File: src/rtl/uart_move_rx_pkg.sv
// Shared state types and ASCII constants for the UART move-command receiver.
package uart_move_rx_pkg;

  typedef enum logic [1:0] {StIdle, StStart, StData, StStop} rx_state_e;

  typedef enum logic [1:0] {StWaitRow, StWaitCol, StWaitEnter} parse_state_e;

  localparam logic [7:0] AsciiZero  = 8'h30;
  localparam logic [7:0] AsciiSeven = 8'h37;
  localparam logic [7:0] AsciiCr    = 8'h0D;

  // True for the digits '0'..'7', the only legal row/column indices.
  function automatic logic is_index(logic [7:0] b);
    return (b >= AsciiZero) && (b <= AsciiSeven);
  endfunction

endpackage

File: src/rtl/uart_rx_byte.sv
// 8N1 UART byte receiver: input synchronizer, mid-bit sampling FSM, framed byte output.
module uart_rx_byte
  import uart_move_rx_pkg::*;
#(
  parameter int unsigned CLKS_PER_BIT = 868
) (
  input  logic       clk,
  input  logic       Reset,
  input  logic       RxD,
  output logic [7:0] rx_byte,
  output logic       rx_valid,
  output logic       frame_err,
  output logic       busy
);

  localparam int unsigned CntW = $clog2(CLKS_PER_BIT);
  localparam logic [CntW-1:0] HalfCnt = CntW'(CLKS_PER_BIT / 2 - 1);
  localparam logic [CntW-1:0] FullCnt = CntW'(CLKS_PER_BIT - 1);

  rx_state_e       state_q, state_d;
  logic [CntW-1:0] cnt_q, cnt_d;
  logic [2:0]      bit_idx_q, bit_idx_d;
  logic [7:0]      shift_q, shift_d;
  logic [7:0]      rx_byte_q, rx_byte_d;
  logic            rx_valid_q, rx_valid_d;
  logic            frame_err_q, frame_err_d;
  logic            rxd_meta_q, rxd_sync_q;
  logic            seen_high_q;

  // Sync flops clear low so a line held low out of reset never looks like an idle line.
  always_ff @(posedge clk) begin
    if (Reset) begin
      state_q     <= StIdle;
      cnt_q       <= '0;
      bit_idx_q   <= '0;
      shift_q     <= '0;
      rx_byte_q   <= '0;
      rx_valid_q  <= 1'b0;
      frame_err_q <= 1'b0;
      rxd_meta_q  <= 1'b0;
      rxd_sync_q  <= 1'b0;
      seen_high_q <= 1'b0;
    end else begin
      state_q     <= state_d;
      cnt_q       <= cnt_d;
      bit_idx_q   <= bit_idx_d;
      shift_q     <= shift_d;
      rx_byte_q   <= rx_byte_d;
      rx_valid_q  <= rx_valid_d;
      frame_err_q <= frame_err_d;
      rxd_meta_q  <= RxD;
      rxd_sync_q  <= rxd_meta_q;
      seen_high_q <= seen_high_q | rxd_sync_q;
    end
  end

  always_comb begin
    state_d     = state_q;
    cnt_d       = cnt_q + 1'b1;
    bit_idx_d   = bit_idx_q;
    shift_d     = shift_q;
    rx_byte_d   = rx_byte_q;
    rx_valid_d  = 1'b0;
    frame_err_d = 1'b0;
    unique case (state_q)
      StIdle: begin
        cnt_d     = '0;
        bit_idx_d = '0;
        if (seen_high_q && !rxd_sync_q) state_d = StStart;
      end
      StStart: begin
        if (cnt_q == HalfCnt) begin
          cnt_d   = '0;
          state_d = rxd_sync_q ? StIdle : StData;
        end
      end
      StData: begin
        if (cnt_q == FullCnt) begin
          cnt_d     = '0;
          shift_d   = {rxd_sync_q, shift_q[7:1]};
          bit_idx_d = bit_idx_q + 1'b1;
          if (bit_idx_q == 3'd7) state_d = StStop;
        end
      end
      StStop: begin
        if (cnt_q == FullCnt) begin
          cnt_d   = '0;
          state_d = StIdle;
          if (rxd_sync_q) begin
            rx_valid_d = 1'b1;
            rx_byte_d  = shift_q;
          end else begin
            frame_err_d = 1'b1;
          end
        end
      end
      default: state_d = StIdle;
    endcase
  end

  always_comb begin
    busy      = (state_q != StIdle);
    rx_byte   = rx_byte_q;
    rx_valid  = rx_valid_q;
    frame_err = frame_err_q;
  end

endmodule

File: src/rtl/uart_move_rx.sv
// Receives "<row><col><CR>" ASCII move commands over UART and commits one-hot Row/Col.
module uart_move_rx
  import uart_move_rx_pkg::*;
#(
  parameter int unsigned CLKS_PER_BIT = 868
) (
  input  logic       clk,
  input  logic       Reset,
  input  logic       RxD,
  output logic [7:0] rx_byte,
  output logic       rx_valid,
  output logic       frame_err,
  output logic [7:0] Row,
  output logic [7:0] Col,
  output logic       move_valid,
  output logic       cmd_err,
  output logic       busy
);

  parse_state_e pstate_q, pstate_d;
  logic [2:0]   row_idx_q, row_idx_d;
  logic [2:0]   col_idx_q, col_idx_d;
  logic [7:0]   row_q, row_d;
  logic [7:0]   col_q, col_d;
  logic         move_valid_q, move_valid_d;
  logic         cmd_err_q, cmd_err_d;
  logic         abort;

  uart_rx_byte #(
    .CLKS_PER_BIT(CLKS_PER_BIT)
  ) u_rx (
    .clk      (clk),
    .Reset    (Reset),
    .RxD      (RxD),
    .rx_byte  (rx_byte),
    .rx_valid (rx_valid),
    .frame_err(frame_err),
    .busy     (busy)
  );

  always_ff @(posedge clk) begin
    if (Reset) begin
      pstate_q     <= StWaitRow;
      row_idx_q    <= '0;
      col_idx_q    <= '0;
      row_q        <= '0;
      col_q        <= '0;
      move_valid_q <= 1'b0;
      cmd_err_q    <= 1'b0;
    end else begin
      pstate_q     <= pstate_d;
      row_idx_q    <= row_idx_d;
      col_idx_q    <= col_idx_d;
      row_q        <= row_d;
      col_q        <= col_d;
      move_valid_q <= move_valid_d;
      cmd_err_q    <= cmd_err_d;
    end
  end

  always_comb begin
    pstate_d     = pstate_q;
    row_idx_d    = row_idx_q;
    col_idx_d    = col_idx_q;
    row_d        = row_q;
    col_d        = col_q;
    move_valid_d = 1'b0;
    cmd_err_d    = 1'b0;
    abort        = 1'b0;
    if (rx_valid) begin
      case (pstate_q)
        StWaitRow: begin
          if (is_index(rx_byte)) begin
            row_idx_d = rx_byte[2:0];
            pstate_d  = StWaitCol;
          end
        end
        StWaitCol: begin
          if (is_index(rx_byte)) begin
            col_idx_d = rx_byte[2:0];
            pstate_d  = StWaitEnter;
          end else begin
            abort = 1'b1;
          end
        end
        StWaitEnter: begin
          if (rx_byte == AsciiCr) begin
            row_d        = 8'd1 << row_idx_q;
            col_d        = 8'd1 << col_idx_q;
            move_valid_d = 1'b1;
            row_idx_d    = '0;
            col_idx_d    = '0;
            pstate_d     = StWaitRow;
          end else begin
            abort = 1'b1;
          end
        end
        default: pstate_d = StWaitRow;
      endcase
    end else if (frame_err && (pstate_q != StWaitRow)) begin
      abort = 1'b1;
    end
    // A broken command restarts from scratch; a bad frame before any digit is just noise.
    if (abort) begin
      cmd_err_d = 1'b1;
      row_idx_d = '0;
      col_idx_d = '0;
      pstate_d  = StWaitRow;
    end
  end

  always_comb begin
    Row        = row_q;
    Col        = col_q;
    move_valid = move_valid_q;
    cmd_err    = cmd_err_q;
  end

endmodule

File: config.mk
export PLATFORM = asap7
export DESIGN_NAME = uart_move_rx
export DESIGN_NICKNAME = d
export VERILOG_FILES = /design/src/rtl/uart_move_rx_pkg.sv /design/src/rtl/uart_rx_byte.sv /design/src/rtl/uart_move_rx.sv
export SDC_FILE = /design/constraint.sdc
export NUM_CORES = 1
export LEC_CHECK = 0
export ABC_AREA = 1
export BUFFER_PORTS_ARGS = -buffer_cell BUFx2_ASAP7_75t_R
export CAP_MARGIN = 25
export CORE_UTILIZATION = 53
export CORNER = WC
export DETAILED_ROUTE_END_ITERATION = 8
export PLACE_DENSITY = 0.77
export SLEW_MARGIN = 20
export SYNTH_ARGS = -nofsm -noshare
export SYNTH_HDL_FRONTEND = slang
export SYNTH_HIERARCHICAL = 1
export SYNTH_MINIMUM_KEEP_SIZE = 0
export SYNTH_SLANG_ARGS = --single-unit
File: constraint.sdc
# times in ps, capacitances in fF
create_clock -name clk -period 770 [get_ports clk]
set_input_delay 77 -clock clk [delete_from_list [all_inputs] [get_ports clk]]
set_output_delay 77 -clock clk [all_outputs]
set_load 0.5 [all_outputs]
==> run metrics, run 1 <==
status completed; die area 136 µm²; vias per std cell 6.16; Area Growth Syn to Fin 8.23%; HP Class in -> reg; final setup fails 0; post-cts sizing count 0; buffer count from post-CTS setup fixing 0; total global-route track usage 0.0691; fmax 2240 MHz; Worst Setup Start Kind flip-flop; IO Port Bufs 31; CTS Root Cell BUFx2; Post-DRT Antenna Nets 0; core area 90.8 µm²; dpl cells 478; yosys warns 33; CTS tree built; Worst EP arrival 516 ps; FF-to-FF End Row[3]$_SDFFE_PP0P_; clk sinks 62; CP Launch Point u_rx/rx_byte[7]$_SDFFE_PP0P_; Layout Skew 8.83 ps; Fin Hold WS 34.7 ps; GP Congestion 0.516; TNS Setup 0 ps; Hold Path Depth 3; GRT overflow 0; Syn Nets 392; Post-Syn Area per Cell 0.128 µm²; r2r worst-path depth 8; worst path required time 839 ps; First-pass DRT Iterations 3; cell area power density 2730 nW/µm²; Vias 3051; max-slew violation total from the final report 0; ANT cells 0; Initial Utilization 0.546; CTS Hold Buffers Added 0; Tmin final 447 ps; nets 423; worst-skew pair later-pin latency 93 ps; Worst-Margin Slew 215 ps; CTS H-tree depth 3; # rows 35; share of cells above drive strength 1 0.219; Seq cells post-synth 62; largest net degree at the start of global routing 23; drt drc 0; CTS Buf Count 9; Fin. Hold Viols 0; MaxCap Viol Count 0; Post-Synthesis Cells 389; post-synthesis sequential area ratio 0.364; die height 11.7 µm; Max VDD drop 0.799 mV; Die W 11.7 µm; Synth Cell Area 49.6 µm²; HPWL Detailed 545 µm; Crit Reg-Reg Startpoint u_rx/rx_byte[7]$_SDFFE_PP0P_; Tcrit/Tclk final 0.580; # IOs 32; RSZ-0062 raised after global routing no; Routed M3 length 368 µm; Worst-path clk slew 47 ps; critical-path maximum fanout 17; worst hold start RxD; M4 routed WL 35 µm; DRT iter0 DRCs 45; flop2flop setup slack 323 ps; WL per Instance 1.44 µm; clk buf depth 2; first-pass GRT wire length 1260 µm; Rel. slew slack 0.327; fin cells 495; Unique masters post-synth 28; M2 wire length 280 µm; critical path endpoint category flip-flop; Routed WL 712 µm; Worst Hold Endpoint u_rx/rxd_meta_q$_SDFF_PP0_; vias in the first global route 2992; Worst Setup Path Type reg -> reg; leakage 652 nW
-- routing by layer --
layer  vias up  global-route usage  share of wire
M1        1310                   -              -
M2        1627               0.149           0.39
M3          87               0.142           0.52
M4          27              0.0160          0.049
M5           0              0.0297          0.038
M6           0                   0              0
M7           -                   0              0
-- how the worst max path moves through the flow --
| stage | endpoint | depth (start not counted) |
|---|---|---|
| after floorplan | Col[6]$_SDFFE_PP0P_ | 9 |
| final | Row[3]$_SDFFE_PP0P_ | 8 |
| after detailed placement | Row[3]$_SDFFE_PP0P_ | 8 |
| after global placement | Row[5]$_SDFFE_PP0P_ | 8 |
| after global routing | Col[4]$_SDFFE_PP0P_ | 8 |
| after CTS | Col[6]$_SDFFE_PP0P_ | 8 |
-- critical path: stages (launching register included) --
cell and delay, ps:
DFFHQNx1 83, INVx1 39, NOR2x2 43, NAND2x1 30
OR3x2 65, INVx3 24, NAND2x2 75, NAND2x1 35
AOI21x1 22
-- layout make-up --
cell class	count	area, µm²
Tap cell	70	2.04
Clock buffer	13	1.08
Sequential cell	62	18.1
Timing Repair Buffer	33	2.42
Inverter	68	3.06
Multi-Input combinational cell	246	26.8
Clock inverter	3	0.219
Fill cell	500	37.1
-- metrics by stage --
step	worst slack (ps)	util	total power [mW]	cell area (µm²)
2_1_floorplan	395	-	0.105	49.6
3_3_place_gp	340	0.576	0.106	52.3
3_5_place_dp	334	0.576	0.106	52.3
4_1_cts	321	0.590	0.147	53.6
5_1_grt	295	0.591	0.151	53.7
6_report	323	0.591	0.147	53.7
-- flip-flops by register name, summed over array words and instances, names as in the netlist, 2 cells and up --
signal,count
u_rx/state_q,2
pstate_q,2
row_idx_q,3
Row,8
u_rx/cnt_q,10
u_rx/shift_q,8
u_rx/rx_byte,8
Col,8
col_idx_q,3
u_rx/bit_idx_q,3
-- cells in the final DEF (no fill, tap or decap) --
master	Yosys	routed
XNOR2x2	2	2
NOR3x1	4	4
NOR2x2	4	4
INVx1	63	63
AOI21x1	43	43
BUFx2	7	44
INVx2	4	4
AND2x4	3	3
BUFx3	1	1
AO21x1	6	6
AND3x1	6	6
AND2x2	6	6
XOR2x2	5	5
NAND2x2	4	4
BUFx10	0	1
OA21x2	13	13
DFFHQNx1	62	62
NAND2x1	32	32
NOR2x1	35	35
OR3x1	34	34
OAI21x1	25	25
INVx3	1	4
AOI221x1	1	1
NAND3x1	19	19
AND4x1	2	2
AND3x4	1	1
OR3x2	1	1
-- logic make-up (layout without fill, tap and decap cells) --
group | count (synthesis) | in the layout | synth area share
DFF | 62 | 62 | 0.364
and+or+nand+nor | 151 | 151 | 0.316
buffers and inverters | 81 | 117 | 0.0955
xor gates and xnor gates | 7 | 7 | 0.0226
AOI/OAI and AO/OA | 88 | 88 | 0.201
-- report_power, final --
group | total, mW | switching [mW] | leakage, nW | internal, mW
combinational | 0.0216 | 0.0130 | 477 | 0.00815
clock | 0.0437 | 0.0260 | 18.7 | 0.0176
sequential | 0.0813 | 0.00384 | 156 | 0.0773
-- synthesized netlist by cell type, drive strengths merged --
cell    instances  area [µm²]
OAI21          25        2.92
NOR3            4       0.642
XOR2            5       0.802
INV            68        3.06
NAND2          36        3.38
AND2            9       0.962
AOI221          1       0.204
DFFHQN         62        18.1
AND4            2       0.204
OA21           13        1.33
AOI21          43        5.02
BUF            13        1.68
NOR2           39        3.65
NAND3          19        3.05
AO21            6       0.525
AND3            7       0.729
OR3            35        3.08
XNOR2           2       0.321
No activity file was read; power rests on OpenSTA's default activity.
==> inputs of run 2 (changes only) <==
--- a/config.mk
+++ b/config.mk
@@ -5,7 +5,7 @@
 export SDC_FILE = /design/constraint.sdc
 export NUM_CORES = 1
 export LEC_CHECK = 0
-export ABC_AREA = 1
+export ABC_AREA = 0
 export BUFFER_PORTS_ARGS = -buffer_cell BUFx2_ASAP7_75t_R
 export CAP_MARGIN = 25
 export CORE_UTILIZATION = 53
==> constraint.sdc (replaced) <==
# times in ps, capacitances in fF
create_clock -name clk -period 430 [get_ports clk]
set_input_delay 43 -clock clk [delete_from_list [all_inputs] [get_ports clk]]
set_output_delay 43 -clock clk [all_outputs]
set_load 0.5 [all_outputs]
==> run 2 against run 1 <==
  * Cell area shrank 15%
  * Clock-buffer cell count is 1 higher
  * Fmax increased by 7.9%
  * Combinational power down 58%
  * Largest power group unchanged
  * Highest routed layer unchanged
==> run metrics, run 2 <==
IO Port Bufs 31; # IOs 32; Vias 2693; Crit Reg-Reg Startpoint u_rx/cnt_q[5]$_SDFF_PP0_; Sequential Power Share 0.607; HPWL Detailed 481 µm; clk buf depth 2; CP dominant cell by count OR4x1; worst path required time 497 ps; yosys warns 33; Routed M3 length 323 µm; CTS Buf Count 9; GRT overflow 0; Placement Cell Area 43.9 µm²; DP Worst Slack 25.4 ps; Adder-Cell Fraction of Synth Area 0; post-cts sizing count 0; core area 80.4 µm²; Post-DRT Antenna Nets 0; # rows 33; Fin Hold WS 9.53 ps; Clock Power Share 0.353; Int Pwr 173 µW; xor and xnor fraction of the mapped netlist area 0.00737; combinational fraction of design power 0.040; critical path endpoint category flip-flop; Fillers 430; Synth area leader DFFHQNx1; Syn Nets 338; M2 wire length 262 µm; RSZ-0062 raised after global routing no; max-slew violation total from the final report 0; Area Growth Syn to Fin 4.39%; GP Congestion 0.513; Unique masters post-synth 33; MaxCap Viol Count 0; top post-synthesis cells by area DFFHQNx1 (42%), INVx1 (5.8%), NAND2x1 (5.4%); most frequent cells after synthesis DFFHQNx1 (62), INVx1 (58), NAND2x1 (27); worst hold start Reset; Seq cells post-synth 62; Post-Syn Area per Cell 0.130 µm²; CP Launch Point u_rx/cnt_q[5]$_SDFF_PP0_; Tcrit/Tclk final 0.963; HP Class in -> reg; NetSw 48.6 µW; First-pass DRT Iterations 3; Tmin final 414 ps; commonest non-fill, non-tap cell in the layout DFFHQNx1; WL per Instance 1.53 µm; post-synthesis sequential area ratio 0.415; most frequent cells in the layout DFFHQNx1 (62), INVx1 (58), BUFx2 (57); status completed; nets 351; CTS H-tree depth 3; final setup fails 0; total global-route track usage 0.0657; clk sinks 62; asr flop ratio synth 0; Routed WL 640 µm; top_reg_cell synth DFFHQNx1; Sw Share 0.219; die height 11.1 µm; Total Power 223 µW; cell area power density 4900 nW/µm²; Layout Skew 8.55 ps; fmax 2420 MHz; buffer count from post-CTS setup fixing 0; Fin. Hold Viols 0; first-pass GRT wire length 1060 µm; fin worst setup slack 16.0 ps; largest stage delay on the critical path 88 ps; largest net degree at the start of global routing 25; number of flip-flops under the largest register name 10; Slowest-stage cell, CP DFFHQNx1; Worst Setup Path Type reg -> reg; Initial Utilization 0.542; Compound-Gate Fraction of Synth Area 0.189; CTS tree built; Worst-path clk slew 44 ps; DRT iter0 DRCs 65; critical-path maximum fanout 17; largest register by flop count u_rx/cnt_q; worst-skew pair later-pin latency 91 ps; Max VDD drop 1.67 mV; ANT cells 0; Synth top area share 0.415; vias in the first global route 2507; cells along the critical path OR4x1 -> OR4x1 -> OR5x1 -> BUFx6f -> NAND2x1 -> OA211x2; Worst Setup Start Kind flip-flop; Post-Synthesis Cells 335; Simple-Gate Fraction of Synth Area 0.213; Die W 11.1 µm; Final Cell Area 45.4 µm²; vias per std cell 6.46; Synth Cell Area 43.5 µm²; leakage 614 nW; Worst-Margin Slew 206 ps; die area 122 µm²; count leader, synth DFFHQNx1; Rel. slew slack 0.356; share of cells above drive strength 1 0.359; M4 routed WL 35 µm; CTS Root Cell BUFx2; Worst EP arrival 481 ps; drt drc 0; largest family of logic cells by synthesized area simple AND/OR/NAND/NOR gates
-- run 2: cell types whose count changed in the layout (fill, tap and decap cells not counted), moves of 9 or more --
cell and change:
OA211x2 +18, OR3x1 -29, NOR2x1 -27, NAND3x1 -17, AND3x1 +11, AO32x1 +17
BUFx2 +13, OAI21x1 -22, AND2x2 +9, AOI21x1 -37
-- run 2: worst max-delay path: cells and delay by family (launching register included) --
kind | cells | cell delay [ps]
compound gates | 1 | 41
buf+inv | 1 | 42
flops | 1 | 88
simple gates | 4 | 217
-- run 2: cell families (layout without fill, tap and decap cells) --
| family | after synthesis | after routing |
|---|---|---|
| flip-flops | 62 | 62 |
| XOR/XNOR | 2 | 2 |
| AO/OA/AOI/OAI | 70 | 70 |
| buffers and inverters | 106 | 122 |
| AND/OR/NAND/NOR | 95 | 95 |
-- run 2: routing by layer --
metal | vias up | part of all wire | GRT usage
M7 | - | 0 | 0
M6 | 0 | 0 | 0
M5 | 0 | 0.030 | 0.0276
M4 | 24 | 0.055 | 0.0161
M3 | 91 | 0.50 | 0.133
M2 | 1462 | 0.41 | 0.144
M1 | 1116 | - | -
-- run 2: through the flow --
stage	setup TNS, ps	instances	utilization
6_report	0	417	0.565
5_1_grt	0	417	0.565
4_1_cts	0	416	0.565
3_5_place_dp	0	400	0.547
3_3_place_gp	0	400	0.547
2_1_floorplan	-600	335	-
-- run 2: final cells by class --
cell class	count	area, µm²	area share
inverter	59	2.60	0.0571
multi-input combinational	167	17.8	0.392
tap	66	1.92	0.0424
sequential	62	18.1	0.398
clock buffer	14	1.28	0.0282
timing repair buffer	49	3.72	0.0818
-- run 2: final timing paths --
path	to	slack (ps)	cells past startpoint
setup / recovery	u_rx/rx_byte[3]$_SDFFE_PP0P_	16	6
hold / removal	cmd_err$_SDFF_PP0_	10	3
setup reg to reg	u_rx/rx_byte[3]$_SDFFE_PP0P_	16	6
hold reg to reg	u_rx/rxd_sync_q$_SDFF_PP0_	73	1
-- run 2: repair_timing --
item / in CTS / in global routing
endpoints found under the hold margin: 5 / 1
setup endpoints to repair: 0 / 0
hold buffers: 2 / 1
-- run 2: power groups by stage --
stage | registers, mW | clock network [mW] | logic (mW)
6_report | 0.135 | 0.0785 | 0.00897
5_1_grt | 0.135 | 0.0837 | 0.00943
4_1_cts | 0.135 | 0.0796 | 0.00883
3_5_place_dp | 0.141 | 0 | 0.00855
3_3_place_gp | 0.141 | 0 | 0.00851
2_1_floorplan | 0.141 | 0 | 0.00743
==> inputs of run 3 (changes only) <==
--- a/config.mk
+++ b/config.mk
@@ -15,6 +15,4 @@
 export SLEW_MARGIN = 20
 export SYNTH_ARGS = -nofsm -noshare
 export SYNTH_HDL_FRONTEND = slang
-export SYNTH_HIERARCHICAL = 1
-export SYNTH_MINIMUM_KEEP_SIZE = 0
 export SYNTH_SLANG_ARGS = --single-unit
==> run 3 against run 2 <==
  * Sequential power is essentially flat
  * Register-to-register slack lost 7 ps
  * Power grew 17%
  * Sequential share of layout area shrank 3.5 points
  * Global-route usage grew 0.46 points
==> run metrics, run 3 <==
status completed; Worst Setup Start Kind flip-flop; Unique masters post-synth 29; die height 11.2 µm; CTS H-tree depth 3; post-cts sizing count 0; max-slew violation total from the final report 0; clk sinks 62; vias per std cell 6.43; Worst EP arrival 511 ps; Seq cells post-synth 62; GP Congestion 0.495; Final Cell Area 49.8 µm²; IO Port Bufs 31; largest register by flop count u_rx.cnt_q; HP Class in -> reg; CTS Root Cell BUFx2; vias in the first global route 2792; first-pass GRT wire length 1160 µm; WL per Instance 1.48 µm; commonest non-fill, non-tap cell in the layout BUFx2; critical path endpoint category flip-flop; CP dominant cell by count OR5x1; nets 396; # IOs 32; Fin Hold WS 14.9 ps; largest net degree at the start of global routing 30; Tmin final 421 ps; Worst Path Buf+Inv 1; Die W 11.2 µm; worst path required time 521 ps; most frequent cells after synthesis DFFHQNx1 (62), INVx1 (59), NAND2x1 (30); largest stage delay on the critical path 107 ps; Routed WL 686 µm; Initial Utilization 0.549; number of flip-flops under the largest register name 10; MaxCap Viol Count 0; Fin. Hold Viols 0; HPWL Detailed 503 µm; Syn Nets 360; clk buf depth 2; Placement Cell Area 47.0 µm²; yosys warns 1; Post-Syn Area per Cell 0.125 µm²; count leader, synth DFFHQNx1; GRT overflow 0; Worst-Margin Slew 118 ps; worst-skew pair later-pin latency 93 ps; cell area power density 5240 nW/µm²; Worst Setup Path Type reg -> reg; Rel. slew slack 0.631; # rows 33; Synth area leader DFFHQNx1; First-pass DRT Iterations 3; Post-Synthesis Cells 357; Worst-path clk slew 51 ps; top post-synthesis cells by area DFFHQNx1 (41%), NAND2x1 (5.9%), INVx1 (5.8%); Area Growth Syn to Fin 11.5%; Post-DRT Antenna Nets 0; Max VDD drop 2.23 mV; post-synthesis sequential area ratio 0.405; DRT iter0 DRCs 95; fmax 2380 MHz; Synth top area share 0.405; critical-path maximum fanout 5; ANT cells 0; most frequent cells in the layout BUFx2 (67), DFFHQNx1 (62), INVx1 (58); Synth Cell Area 44.6 µm²; CTS Buf Count 9; CTS tree built; CP delay by family, top simple AND/OR/NAND/NOR gates; top_reg_cell synth DFFHQNx1; cells along the critical path OR3x1 -> OR5x1 -> BUFx3 -> OR2x2 -> OR5x1 -> AND4x1; die area 125 µm²; final setup fails 0; core area 81.3 µm²; drt drc 0; RSZ-0062 raised after global routing no; Tcrit/Tclk final 0.979; Vias 2985; Slowest-stage cell, CP DFFHQNx1; share of cells above drive strength 1 0.394; total global-route track usage 0.0702; leakage 724 nW; Layout Skew 8.16 ps; asr flop ratio synth 0
-- run 3: metal layers --
| metal | wire, µm | up-vias | GRT usage |
|---|---|---|---|
| M4 | 48 | 25 | 0.0211 |
| M6 | 0 | 0 | 0 |
| M5 | 19 | 0 | 0.0273 |
| M7 | 0 | - | 0 |
| M3 | 340 | 109 | 0.139 |
| M2 | 277 | 1589 | 0.155 |
| M1 | - | 1262 | - |
-- run 3: worst paths after layout --
check                                           startpoint                             end  slack [ps]  cells past startpoint
worst min register to register  u_rx.rxd_meta_q$_SDFF_PP0_      u_rx.rxd_sync_q$_SDFF_PP0_          68                      1
worst max register to register    u_rx.cnt_q[1]$_SDFF_PP0_  u_rx.bit_idx_q[2]$_SDFFE_PP0P_           9                      6
worst max-delay path              u_rx.cnt_q[1]$_SDFF_PP0_  u_rx.bit_idx_q[2]$_SDFFE_PP0P_           9                      6
worst min-delay path                                 Reset     u_rx.seen_high_q$_SDFF_PP0_          15                      3
-- run 3: power breakdown --
part	switching [mW]	internal [mW]	total (mW)
clock	0.0488	0.0728	0.122
sequential	0.000401	0.134	0.134
combinational	0.00274	0.00156	0.00482
-- run 3: area by class of cell --
cell class | count | area (µm²)
well taps | 66 | 1.92
fillers | 453 | 31.5
repair buffers | 64 | 4.99
clock inverters | 2 | 0.146
inverters | 59 | 2.60
multi-input cells | 197 | 20.0
clock buffers | 14 | 2.06
flip-flops and latches | 62 | 18.1
-- run 3: logic make-up (layout without fill, tap and decap cells) --
logic type | after synthesis | after routing | synth area share
AND/OR/NAND/NOR | 128 | 128 | 0.268
buffers and inverters | 98 | 139 | 0.148
AO/OA/AOI/OAI | 66 | 66 | 0.168
flip-flops | 62 | 62 | 0.405
XOR/XNOR | 3 | 3 | 0.0108
-- run 3: timing repair --
item	in CTS	in global routing
endpoints found under the hold margin	9	0
setup buffers	0	4
setup endpoints to repair	0	15
hold buffers	3	0
-- run 3: stage by stage --
stage | instances | power (mW) | utilization | TNS [ps] | setup slack (ps)
after global placement | 441 | 0.145 | 0.579 | 0 | 14.4
final | 464 | 0.261 | 0.612 | 0 | 9.22
after global routing | 464 | 0.266 | 0.612 | 0 | 1.42
after detailed placement | 441 | 0.145 | 0.579 | 0 | 8.59
after CTS | 460 | 0.262 | 0.608 | 0 | 0.598
after floorplan | 357 | 0.144 | - | -113 | -27.1
-- run 3: tightest hold or removal path, stage by stage --
cell	delay (ps)
BUFx2	19
BUFx2	51
AOI21x1	22
